<file path="config.mk">
export PLATFORM = asap7
export DESIGN_NAME = seven_seg_scan_driver
export DESIGN_NICKNAME = d
export VERILOG_FILES = /design/src/rtl/seven_seg_pkg.sv /design/src/rtl/hex_to_seven_seg.sv /design/src/rtl/seven_seg_scan_driver.sv
export SDC_FILE = /design/constraint.sdc
export NUM_CORES = 1
export LEC_CHECK = 0
export BUFFER_PORTS_ARGS = -buffer_cell BUFx3_ASAP7_75t_R
export CAP_MARGIN = 20
export CORE_MARGIN = 1.5
export CORE_UTILIZATION = 64
export CORNER = TC
export DETAILED_ROUTE_END_ITERATION = 7
export GPL_TIMING_DRIVEN = 0
export PLACE_DENSITY = 0.87
export SLEW_MARGIN = 20
export SYNTH_ARGS = -nofsm -noshare
export SYNTH_HDL_FRONTEND = slang
export SYNTH_HIERARCHICAL = 1
export SYNTH_MINIMUM_KEEP_SIZE = 0
export SYNTH_SLANG_ARGS = --single-unit
</file>
<file path="constraint.sdc">
# times in ps, capacitances in fF
create_clock -name clk -period 860 [get_ports clk]
set_clock_uncertainty 15 [all_clocks]
set_input_delay 129 -clock clk [delete_from_list [all_inputs] [get_ports clk]]
set_output_delay 129 -clock clk [all_outputs]
set_load 10 [all_outputs]
</file>
<file path="src/rtl/seven_seg_pkg.sv">
// Shared types and constants for the seven-segment scan driver.
// Contents: seg_t ({g,f,e,d,c,b,a}), SEG_OFF, HEX_SEG decode table (0-F),
//   and apply_pol() for pin polarity.
package seven_seg_pkg;

  typedef logic [6:0] seg_t;

  // Active-high segment pattern with every segment dark.
  localparam seg_t SEG_OFF = 7'h00;

  // Active-high hex glyphs, index = nibble value.
  localparam seg_t HEX_SEG [16] = '{
    7'h3F, 7'h06, 7'h5B, 7'h4F, 7'h66, 7'h6D, 7'h7D, 7'h07,
    7'h7F, 7'h6F, 7'h77, 7'h7C, 7'h39, 7'h5E, 7'h79, 7'h71
  };

  // Map an active-high pattern onto the pin polarity.
  function automatic seg_t apply_pol(seg_t s, bit act_low);
    return act_low ? ~s : s;
  endfunction

endpackage

</file>
<file path="src/rtl/hex_to_seven_seg.sv">
// Combinational hex nibble to active-high seven-segment glyph.
// Ports: nibble (4-bit value in), seg (active-high {g,f,e,d,c,b,a} out).
module hex_to_seven_seg
  import seven_seg_pkg::*;
(
  input  logic [3:0] nibble,
  output seg_t       seg
);

  assign seg = HEX_SEG[nibble];

endmodule

</file>
<file path="src/rtl/seven_seg_scan_driver.sv">
// Time-multiplexed N-digit seven-segment driver with frame-synchronous,
// tear-free value update through a valid/ready load port.
// Ports:
//   clk, rst_n            clock, async active-low reset
//   enable                1 = scan, 0 = dark with counters held at 0
//   load_valid/load_ready load handshake (ready = pending slot empty)
//   load_data/load_blank  nibble k and blank bit k belong to digit k
//   seg, an               registered segment / digit-enable pins
//   frame_done            pulse in the last cycle of each frame
module seven_seg_scan_driver
  import seven_seg_pkg::*;
#(
  parameter int unsigned N_DIGITS    = 4,
  parameter int unsigned PRESCALE    = 50000,
  parameter bit          SEG_ACT_LOW = 1'b1,
  parameter bit          AN_ACT_LOW  = 1'b1
) (
  input  logic                  clk,
  input  logic                  rst_n,
  input  logic                  enable,
  input  logic                  load_valid,
  output logic                  load_ready,
  input  logic [4*N_DIGITS-1:0] load_data,
  input  logic [N_DIGITS-1:0]   load_blank,
  output seg_t                  seg,
  output logic [N_DIGITS-1:0]   an,
  output logic                  frame_done
);

  localparam int unsigned PRES_W = $clog2(PRESCALE);
  localparam int unsigned IDX_W  = (N_DIGITS > 1) ? $clog2(N_DIGITS) : 1;
  localparam int unsigned DATA_W = 4 * N_DIGITS;

  localparam logic [PRES_W-1:0]   PRES_LAST = PRES_W'(PRESCALE - 1);
  localparam logic [IDX_W-1:0]    IDX_LAST  = IDX_W'(N_DIGITS - 1);
  localparam seg_t                SEG_DARK  = apply_pol(SEG_OFF, SEG_ACT_LOW);
  localparam logic [N_DIGITS-1:0] AN_DARK   = AN_ACT_LOW ? {N_DIGITS{1'b1}} : '0;

  logic [PRES_W-1:0]   pres;
  logic [IDX_W-1:0]    idx;
  logic [DATA_W-1:0]   disp_data;
  logic [N_DIGITS-1:0] disp_blank;
  logic [DATA_W-1:0]   pend_data;
  logic [N_DIGITS-1:0] pend_blank;
  logic                pend_full;

  logic                pres_wrap;
  logic                idx_wrap;
  logic                accept;
  logic                commit;
  logic                lit;
  logic                blank_sel;
  logic [N_DIGITS-1:0] sel_hot;
  logic [3:0]          nibble;
  seg_t                dec_seg;
  seg_t                seg_d;
  logic [N_DIGITS-1:0] an_d;

  // Single decoder shared by all digits; the scanned nibble is muxed in.
  hex_to_seven_seg u_dec (
    .nibble (nibble),
    .seg    (dec_seg)
  );

  assign load_ready = ~pend_full;
  assign frame_done = enable & pres_wrap & idx_wrap;

  // Scan decode and handshake qualifiers.
  always_comb begin
    pres_wrap = (pres == PRES_LAST);
    idx_wrap  = (idx == IDX_LAST);
    accept    = load_valid & ~pend_full;
    // A dark display cannot tear, so disabling commits immediately.
    commit    = pend_full & (frame_done | ~enable);
    // pres == 0 is the anti-ghosting dead slot.
    lit       = enable & (pres != '0);
    sel_hot   = N_DIGITS'(1) << idx;
    nibble    = 4'(disp_data >> {idx, 2'b00});
    blank_sel = |(disp_blank & sel_hot);
    seg_d     = apply_pol((lit && !blank_sel) ? dec_seg : SEG_OFF, SEG_ACT_LOW);
    an_d      = lit ? sel_hot : '0;
    if (AN_ACT_LOW) an_d = ~an_d;
  end

  // Counters, load/commit registers and output pins.
  always_ff @(posedge clk or negedge rst_n) begin
    if (!rst_n) begin
      pres       <= '0;
      idx        <= '0;
      disp_data  <= '0;
      disp_blank <= '0;
      pend_data  <= '0;
      pend_blank <= '0;
      pend_full  <= 1'b0;
      seg        <= SEG_DARK;
      an         <= AN_DARK;
    end else begin
      if (!enable) begin
        pres <= '0;
        idx  <= '0;
      end else if (pres_wrap) begin
        pres <= '0;
        idx  <= idx_wrap ? '0 : idx + IDX_W'(1);
      end else begin
        pres <= pres + PRES_W'(1);
      end

      if (commit) begin
        disp_data  <= pend_data;
        disp_blank <= pend_blank;
      end
      if (accept) begin
        pend_data  <= load_data;
        pend_blank <= load_blank;
      end
      // accept needs an empty slot and commit a full one: never both.
      if (commit)      pend_full <= 1'b0;
      else if (accept) pend_full <= 1'b1;

      seg <= seg_d;
      an  <= an_d;
    end
  end

endmodule

</file>
==> run_summary.xml, run 1 <==
<?xml version="1.0" encoding="UTF-8"?>
<metrics>
  <group name="routing">
    <metric name="detail_route.wirelength" unit="um">863</metric>
    <metric name="remaining_drc_errors" unit="">0</metric>
    <metric name="postRouteAntennaNets" unit="">0</metric>
    <metric name="drt_iter0_markers" unit="">86</metric>
    <metric name="wl_m2" unit="um">297</metric>
    <metric name="drt_pass1_iterations" unit="">4</metric>
    <metric name="routed_via_density" unit="">6.52</metric>
    <metric name="m3_wirelength" unit="um">449</metric>
    <metric name="routed_wire_length_per_instance" unit="um">1.63</metric>
    <metric name="wl_m4" unit="um">90</metric>
    <metric name="maxUsedRoutingLayer" unit="">M5</metric>
    <metric name="detailroute.via_count" unit="">3454</metric>
  </group>
  <group name="placed_design">
    <metric name="port_buffers" unit="">36</metric>
    <metric name="dp.final_hpwl" unit="um">641</metric>
    <metric name="gp_routability_congestion" unit="">0.561</metric>
  </group>
  <group name="clocking">
    <metric name="clock_latency" unit="ps">65</metric>
    <metric name="clock_sink_count" unit="">70</metric>
    <metric name="post_cts.resized_instances" unit="">0</metric>
    <metric name="clock_pin_slew_on_the_worst_setup_and_hold_paths" unit="ps">37</metric>
    <metric name="tritoncts_clock_tree" unit="">built</metric>
    <metric name="root_buffer" unit="">BUFx2</metric>
    <metric name="htree_num_levels" unit="">3</metric>
    <metric name="max-clock-path-buffers" unit="">2</metric>
    <metric name="cts_hold_repair.buffers" unit="">0</metric>
    <metric name="cts_bufs_inserted" unit="">9</metric>
    <metric name="post-cts-setup-buffers" unit="">0</metric>
  </group>
  <group name="critical_path">
    <metric name="startpoint_types" unit="">register</metric>
    <metric name="timing.rr.end" unit="">seg[1]$_DFF_PN1_</metric>
    <metric name="reg2reg_setup_slack" unit="ps">474</metric>
    <metric name="worst-endpoint-arrival" unit="ps">314</metric>
    <metric name="setup.worst_path.class" unit="">register to output port</metric>
    <metric name="setup.worst_path.end_class" unit="">output port</metric>
    <metric name="critical_path_peak_fanout" unit="">7</metric>
    <metric name="cp_data_required_time" unit="ps">716</metric>
    <metric name="r2r_start" unit="">idx[0]$_DFFE_PN0P_</metric>
    <metric name="worstRegToRegCells" unit="">11</metric>
  </group>
  <group name="timing">
    <metric name="setup_viol" unit="">0</metric>
    <metric name="tightest_slew" unit="ps">88.0</metric>
    <metric name="maxClockFrequency" unit="MHz">2190</metric>
    <metric name="finalCriticalPeriod" unit="ps">458</metric>
    <metric name="rsz_0062_raised_after_global_routing" unit="">false</metric>
    <metric name="max_slew_margin" unit="%">72.5</metric>
    <metric name="finalSetupTns" unit="ps">0</metric>
    <metric name="period_share" unit="%">53.2</metric>
    <metric name="hold_viol" unit="">0</metric>
    <metric name="final_max_slew_viol_count" unit="">0</metric>
  </group>
  <group name="cells_and_area">
    <metric name="fin_nets" unit="">483</metric>
    <metric name="area_delta_synth_final" unit="%">19.5</metric>
    <metric name="share_of_post_route_cells_with_drive_strength_above_1" unit="%">31.0</metric>
    <metric name="n_fill_cell" unit="">410</metric>
    <metric name="diodes" unit="">0</metric>
  </group>
  <group name="pwr">
    <metric name="internal_portion_of_total_power" unit="uW">170</metric>
    <metric name="total_power_consumption_of_the_routed_design" unit="uW">262</metric>
    <metric name="swShare" unit="%">35.0</metric>
    <metric name="vdd.ir_drop.worst" unit="mV">1.06</metric>
    <metric name="p_seq_share" unit="%">43.4</metric>
    <metric name="power_frac_comb" unit="%">34.4</metric>
    <metric name="netSwitchingPower" unit="uW">91.7</metric>
    <metric name="clkPwrFrac" unit="%">22.2</metric>
    <metric name="total_leakage_power" unit="nW">43.7</metric>
    <metric name="power_per_cell_area" unit="nW/um^2">4180</metric>
  </group>
  <group name="logic_synthesis">
    <metric name="synth.yosys.warnings" unit="">33</metric>
    <metric name="ys.flop_type" unit="">DFFASRHQNx1</metric>
    <metric name="async_reset_ff_share" unit="%">100</metric>
    <metric name="netlist-cell-type-count" unit="">32</metric>
    <metric name="synth.ff_latch_count" unit="">70</metric>
    <metric name="synth.cell_area" unit="um^2">52.4</metric>
    <metric name="synth-seq-area-share" unit="%">50.6</metric>
    <metric name="synth.avg_cell_area" unit="um^2">0.154</metric>
    <metric name="synthCells" unit="">341</metric>
  </group>
  <group name="grt">
    <metric name="first_global_vias" unit="">3303</metric>
    <metric name="track_usage" unit="%">7.49</metric>
    <metric name="grt.overflow.total" unit="">0</metric>
    <metric name="grt_first_pass_wirelength" unit="um">1480</metric>
    <metric name="grt_start_max_net_pins" unit="">71</metric>
  </group>
  <group name="die">
    <metric name="core_area" unit="um^2">80.4</metric>
    <metric name="num_rows" unit="">33</metric>
    <metric name="chipHeight" unit="um">12.1</metric>
    <metric name="die_area" unit="um^2">145</metric>
    <metric name="initial_core_util" unit="%">65.3</metric>
    <metric name="io_pins" unit="">37</metric>
    <metric name="horiz_die_dim" unit="um">12.1</metric>
  </group>
  <group name="job">
    <metric name="timing.max_cap.violations" unit="">0</metric>
  </group>
  <group name="hold_path">
    <metric name="worst_hold_path_type" unit="">input port to async pin</metric>
  </group>
  <group name="run_status">
    <metric name="run_status" unit="">complete, no violations</metric>
  </group>
</metrics>
## cell type report
cell class,instances,area (um^2),area share (%)
sequential,70,26.5,42.4
multi-input combinational,223,22.9,36.5
timing repair buffer,38,3.79,6.05
tie,70,3.06,4.89
tap,66,1.92,3.07
buffer,21,1.79,2.86
inverter,26,1.18,1.89
clock buffer,12,1.14,1.82
clock inverter,4,0.335,0.535
## placed cells by master (no fill, tap or decap)
| master | Yosys | routed |
|---|---|---|
| AND2x2 | 29 | 29 |
| AND3x1 | 18 | 18 |
| AND3x2 | 3 | 3 |
| AND4x1 | 5 | 5 |
| AND5x1 | 1 | 1 |
| AO211x2 | 2 | 2 |
| AO21x1 | 27 | 27 |
| AOI211x1 | 1 | 1 |
| AOI21x1 | 3 | 3 |
| AOI22x1 | 20 | 20 |
| BUFx10 | 0 | 2 |
| BUFx16f | 0 | 2 |
| BUFx2 | 15 | 25 |
| BUFx3 | 3 | 39 |
| BUFx6f | 3 | 3 |
| DFFASRHQNx1 | 70 | 70 |
| INVx1 | 24 | 24 |
| INVx2 | 1 | 1 |
| INVx3 | 1 | 3 |
| INVx4 | 0 | 1 |
| INVx5 | 0 | 1 |
| MAJx2 | 1 | 1 |
| NAND2x1 | 26 | 26 |
| NAND3x1 | 3 | 3 |
| NOR2x1 | 19 | 19 |
| NOR3x1 | 2 | 2 |
| OA211x2 | 12 | 12 |
| OA21x2 | 9 | 9 |
| OAI21x1 | 8 | 8 |
| OR2x2 | 7 | 7 |
| OR3x1 | 11 | 11 |
| OR4x1 | 9 | 9 |
| OR5x1 | 3 | 3 |
| OR5x2 | 1 | 1 |
| TIEHIx1 | 1 | 70 |
| XOR2x2 | 3 | 3 |
## cell families (layout without fill, tap and decap cells)
family          after synthesis  count (layout)  synth area share (%)
other cells                   1              70                0.0834
fa+ha+maj                     1               1                 0.250
simple gates                137             137                  24.3
flops                        70              70                  50.6
xor+xnor                      3               3                 0.917
buf+inv                      47             101                  5.67
compound gates               82              82                  18.2
## power groups by stage
stage                     Combinational, mW  Sequential [mW]  Clock (mW)
after floorplan                      0.0763            0.115           0
after global placement               0.0872            0.116           0
after detailed placement             0.0887            0.117           0
after CTS                            0.0890            0.114      0.0580
after global routing                 0.0946            0.115      0.0613
final                                0.0903            0.114      0.0581
## Yosys cell counts (2+ instances only)
| cell | count | area (um^2) |
|---|---|---|
| BUFx6f | 3 | 0.437 |
| NOR3x1 | 2 | 0.321 |
| BUFx3 | 3 | 0.262 |
| OR2x2 | 7 | 0.612 |
| OR4x1 | 9 | 0.919 |
| AOI22x1 | 20 | 2.92 |
| AOI21x1 | 3 | 0.350 |
| OA211x2 | 12 | 1.40 |
| OAI21x1 | 8 | 0.933 |
| AO211x2 | 2 | 0.467 |
| OR5x1 | 3 | 0.350 |
| AND4x1 | 5 | 0.510 |
| AO21x1 | 27 | 2.36 |
| XOR2x2 | 3 | 0.481 |
| OR3x1 | 11 | 0.962 |
| INVx1 | 24 | 1.05 |
| NOR2x1 | 19 | 1.66 |
| AND3x2 | 3 | 0.306 |
| DFFASRHQNx1 | 70 | 26.5 |
| AND3x1 | 18 | 1.57 |
| OA21x2 | 9 | 0.919 |
| AND2x2 | 29 | 2.54 |
| BUFx2 | 15 | 1.09 |
| NAND2x1 | 26 | 2.27 |
| NAND3x1 | 3 | 0.481 |
## layer usage
layer | global-route usage [%] | vias up
M7 | 0 | -
M6 | 0 | 0
M5 | 2.53 | 0
M4 | 2.41 | 30
M3 | 15.6 | 221
M2 | 15.9 | 1861
M1 | - | 1342
## worst max path at each step
stage                            from    endpoint  slack (ps)  cells after the start
floorplan           pres[0]$_DFF_PN0_  frame_done         486                      3
global placement               enable  frame_done         464                      4
detailed placement             enable  frame_done         463                      4
CTS                 pres[6]$_DFF_PN0_  frame_done         405                      4
global route        pres[6]$_DFF_PN0_  frame_done         395                      4
finish              pres[6]$_DFF_PN0_  frame_done         402                      4
## critical path, stage by stage, from the launching register on
cell and delay, ps:
DFFASRHQNx1 90, OR5x1 60, NOR2x1 28, AND4x1 37, BUFx3 31
## state kept, by name, summed over array words and instances (netlist names)
register and flops:
an 4, disp_blank 4, disp_data 16, idx 2, pend_blank 4, pend_data 16, pend_full 1, pres 16
seg 7
## stage by stage
stage / hold WS (ps) / cells / instance area, um^2 / setup WS, ps / utilization, %
after global routing: 27.6 / 530 / 62.7 / 395 / 78.0
after global placement: 43.7 / 512 / 60.5 / 464 / 75.3
after CTS: 35.4 / 528 / 62.0 / 405 / 77.2
after floorplan: 42.2 / 410 / 55.5 / 486 / -
final: 33.3 / 530 / 62.7 / 402 / 78.0
after detailed placement: 43.2 / 512 / 60.5 / 463 / 75.3
Power figures use the tool's default switching activity.
==> inputs of run 2 (changes only) <==
--- a/config.mk
+++ b/config.mk
@@ -8,11 +8,11 @@
 export BUFFER_PORTS_ARGS = -buffer_cell BUFx3_ASAP7_75t_R
 export CAP_MARGIN = 20
 export CORE_MARGIN = 1.5
-export CORE_UTILIZATION = 64
+export CORE_UTILIZATION = 60
 export CORNER = TC
 export DETAILED_ROUTE_END_ITERATION = 7
 export GPL_TIMING_DRIVEN = 0
-export PLACE_DENSITY = 0.87
+export PLACE_DENSITY = 0.82
 export SLEW_MARGIN = 20
 export SYNTH_ARGS = -nofsm -noshare
 export SYNTH_HDL_FRONTEND = slang
==> constraint.sdc (replaced) <==
# times in ps, capacitances in fF
create_clock -name clk -period 480 [get_ports clk]
set_clock_uncertainty 15 [all_clocks]
set_input_delay 72 -clock clk [delete_from_list [all_inputs] [get_ports clk]]
set_output_delay 72 -clock clk [all_outputs]
set_load 10 [all_outputs]
==> run 2 against run 1 <==
  * First-iteration DRC count increased by 60%
  * Power increased by 77%
  * Via count increased by 1.7%
  * Die area increased by 5.0%
  * Clock power increased by 65%
  * Sequential power increased by 79%
  * Worst setup slack got worse by 320 ps
  * Utilization decreased by 3.6 points
  * Flip-flop and latch count unchanged
  * Cell area increased by 1.3%
  * Critical endpoint unchanged
  * Highest routed layer unchanged
==> run_summary.xml, run 2 (same netlist as run 1, synthesis figures left out) <==
<?xml version="1.0" encoding="UTF-8"?>
<metrics>
  <group name="pwr">
    <metric name="total_leakage_power" unit="nW">44.2</metric>
    <metric name="power_per_cell_area" unit="nW/um^2">7300</metric>
    <metric name="internal_portion_of_total_power" unit="uW">299</metric>
    <metric name="vdd.ir_drop.worst" unit="mV">1.96</metric>
    <metric name="power_frac_comb" unit="%">35.2</metric>
    <metric name="clkPwrFrac" unit="%">20.7</metric>
    <metric name="swShare" unit="%">35.6</metric>
    <metric name="p_seq_share" unit="%">44.1</metric>
    <metric name="netSwitchingPower" unit="uW">165</metric>
  </group>
  <group name="critical_path">
    <metric name="reg2reg_setup_slack" unit="ps">96</metric>
    <metric name="cpLargestDelayFamily" unit="">simple AND/OR/NAND/NOR gates</metric>
    <metric name="r2r_start" unit="">idx[1]$_DFFE_PN0P_</metric>
    <metric name="worstRegToRegCells" unit="">10</metric>
    <metric name="buffers_inverters_on_critical_path" unit="">1</metric>
    <metric name="cp_num_cells" unit="">4</metric>
    <metric name="setup.worst_path.end_class" unit="">output port</metric>
    <metric name="critical_path_peak_fanout" unit="">7</metric>
    <metric name="cp_data_required_time" unit="ps">393</metric>
    <metric name="critical_path_cell_sequence" unit="">OR5x1, NOR2x1, AND4x1, BUFx3</metric>
    <metric name="setup.worst_path.class" unit="">register to output port</metric>
    <metric name="worst-endpoint-arrival" unit="ps">311</metric>
    <metric name="timing.rr.end" unit="">seg[3]$_DFF_PN1_</metric>
    <metric name="critical-path-slowest-cell" unit="">DFFASRHQNx1</metric>
    <metric name="startpoint_types" unit="">register</metric>
    <metric name="timing.critical_path.slowest_cell_delay" unit="ps">89</metric>
  </group>
  <group name="die">
    <metric name="horiz_die_dim" unit="um">12.3</metric>
    <metric name="initial_core_util" unit="%">61.5</metric>
    <metric name="num_rows" unit="">34</metric>
    <metric name="io_pins" unit="">37</metric>
    <metric name="core_area" unit="um^2">85.3</metric>
    <metric name="chipHeight" unit="um">12.3</metric>
    <metric name="die_area" unit="um^2">152</metric>
  </group>
  <group name="routing">
    <metric name="postRouteAntennaNets" unit="">0</metric>
    <metric name="wl_m4" unit="um">77</metric>
    <metric name="detail_route.wirelength" unit="um">886</metric>
    <metric name="maxUsedRoutingLayer" unit="">M5</metric>
    <metric name="drt_iter0_markers" unit="">138</metric>
    <metric name="wl_m2" unit="um">315</metric>
    <metric name="routed_wire_length_per_instance" unit="um">1.63</metric>
    <metric name="m3_wirelength" unit="um">469</metric>
    <metric name="remaining_drc_errors" unit="">0</metric>
    <metric name="drt_pass1_iterations" unit="">4</metric>
    <metric name="detailroute.via_count" unit="">3511</metric>
    <metric name="routed_via_density" unit="">6.45</metric>
  </group>
  <group name="hold_path">
    <metric name="hp-start" unit="">load_blank[0]</metric>
    <metric name="hold-path-endpoint" unit="">pend_blank[0]$_DFFE_PN0P_</metric>
    <metric name="min_delay_path_depth" unit="">2</metric>
    <metric name="worst_hold_path_type" unit="">input port to register</metric>
  </group>
  <group name="cells_and_area">
    <metric name="biggestRegsByFlops" unit="">disp_data x16, pend_data x16, pres x16</metric>
    <metric name="stdcell_area" unit="um^2">63.4</metric>
    <metric name="fraction_of_the_core_area_covered_by_cells_at_the_end_of_the_flow" unit="%">74.4</metric>
    <metric name="fin_nets" unit="">495</metric>
    <metric name="area_delta_synth_final" unit="%">21.0</metric>
    <metric name="n_fill_cell" unit="">446</metric>
    <metric name="mostFrequentLayoutCells" unit="">70 x DFFASRHQNx1, 70 x TIEHIx1, 39 x BUFx3</metric>
    <metric name="share_of_post_route_cells_with_drive_strength_above_1" unit="%">32.8</metric>
    <metric name="diodes" unit="">0</metric>
  </group>
  <group name="timing">
    <metric name="rsz_0062_raised_after_global_routing" unit="">false</metric>
    <metric name="period_share" unit="%">82.8</metric>
    <metric name="finalSetupTns" unit="ps">0</metric>
    <metric name="tightest_slew" unit="ps">87.9</metric>
    <metric name="finalCriticalPeriod" unit="ps">398</metric>
    <metric name="setup_slack" unit="ps">82.5</metric>
    <metric name="max_slew_margin" unit="%">72.5</metric>
    <metric name="hold_viol" unit="">0</metric>
    <metric name="final_max_slew_viol_count" unit="">0</metric>
    <metric name="setup_viol" unit="">0</metric>
    <metric name="maxClockFrequency" unit="MHz">2520</metric>
  </group>
  <group name="grt">
    <metric name="track_usage" unit="%">7.23</metric>
    <metric name="grt_first_pass_wirelength" unit="um">1460</metric>
    <metric name="grt.overflow.total" unit="">0</metric>
    <metric name="grt_start_max_net_pins" unit="">71</metric>
    <metric name="first_global_vias" unit="">3127</metric>
  </group>
  <group name="clocking">
    <metric name="max-clock-path-buffers" unit="">2</metric>
    <metric name="cts_hold_repair.buffers" unit="">0</metric>
    <metric name="cts_bufs_inserted" unit="">9</metric>
    <metric name="post_cts.resized_instances" unit="">0</metric>
    <metric name="clock_pin_slew_on_the_worst_setup_and_hold_paths" unit="ps">37</metric>
    <metric name="root_buffer" unit="">BUFx2</metric>
    <metric name="htree_num_levels" unit="">3</metric>
    <metric name="clock_sink_count" unit="">70</metric>
    <metric name="post-cts-setup-buffers" unit="">0</metric>
    <metric name="tritoncts_clock_tree" unit="">built</metric>
    <metric name="clock_latency" unit="ps">64</metric>
  </group>
  <group name="placed_design">
    <metric name="placement.cell_area" unit="um^2">60.6</metric>
    <metric name="port_buffers" unit="">36</metric>
    <metric name="gp_routability_congestion" unit="">0.551</metric>
    <metric name="detailedPlace.worstSlack" unit="ps">100</metric>
    <metric name="dp.final_hpwl" unit="um">645</metric>
  </group>
  <group name="job">
    <metric name="timing.max_cap.violations" unit="">0</metric>
  </group>
  <group name="run_status">
    <metric name="run_status" unit="">complete, no violations</metric>
  </group>
</metrics>
run 2: cell count changes in the layout (fill, tap and decap cells not counted):
cell,previous run,this run
BUFx2,25,37
INVx4,1,0
INVx3,3,5
BUFx10,2,1
run 2: how the worst max path moves through the flow:
stage / start / to
final: pres[6]$_DFF_PN0_ / frame_done
after global routing: pres[0]$_DFF_PN0_ / frame_done
after CTS: pres[0]$_DFF_PN0_ / frame_done
after detailed placement: idx[1]$_DFFE_PN0P_ / seg[3]$_DFF_PN1_
after global placement: idx[1]$_DFFE_PN0P_ / seg[3]$_DFF_PN1_
after floorplan: idx[0]$_DFFE_PN0P_ / seg[3]$_DFF_PN1_
run 2: power by group through the flow:
| stage | clock network [mW] | registers [mW] | logic (mW) |
|---|---|---|---|
| after floorplan | 0 | 0.207 | 0.137 |
| after global placement | 0 | 0.209 | 0.157 |
| after detailed placement | 0 | 0.210 | 0.159 |
| after CTS | 0.0960 | 0.205 | 0.159 |
| after global routing | 0.101 | 0.206 | 0.172 |
| final | 0.0960 | 0.204 | 0.163 |
run 2: final cells by class:
cell class | instances | area, um^2 | area share (%)
Multi-Input combinational cell | 223 | 22.9 | 36.1
Clock buffer | 11 | 0.933 | 1.47
Sequential cell | 70 | 26.5 | 41.8
Tap cell | 68 | 1.98 | 3.13
Tie cell | 70 | 3.06 | 4.83
Buffer | 21 | 1.79 | 2.83
Inverter | 26 | 1.18 | 1.86
Clock inverter | 5 | 0.394 | 0.621
Timing Repair Buffer | 50 | 4.67 | 7.35
run 2: metal layers:
metal / track usage, % / vias to the layer above
M7: 0 / -
M6: 0 / 0
M5: 2.49 / 0
M4: 2.08 / 28
M3: 15.2 / 185
M2: 15.5 / 1932
M1: - / 1366
run 2: through the flow:
stage,hold WS (ps),instances,power (mW)
3_5_place_dp,43.8,514,0.368
3_3_place_gp,43.6,514,0.366
5_1_grt,0.172,544,0.479
6_report,6.12,544,0.463
2_1_floorplan,30.3,410,0.343
4_1_cts,3.12,530,0.460
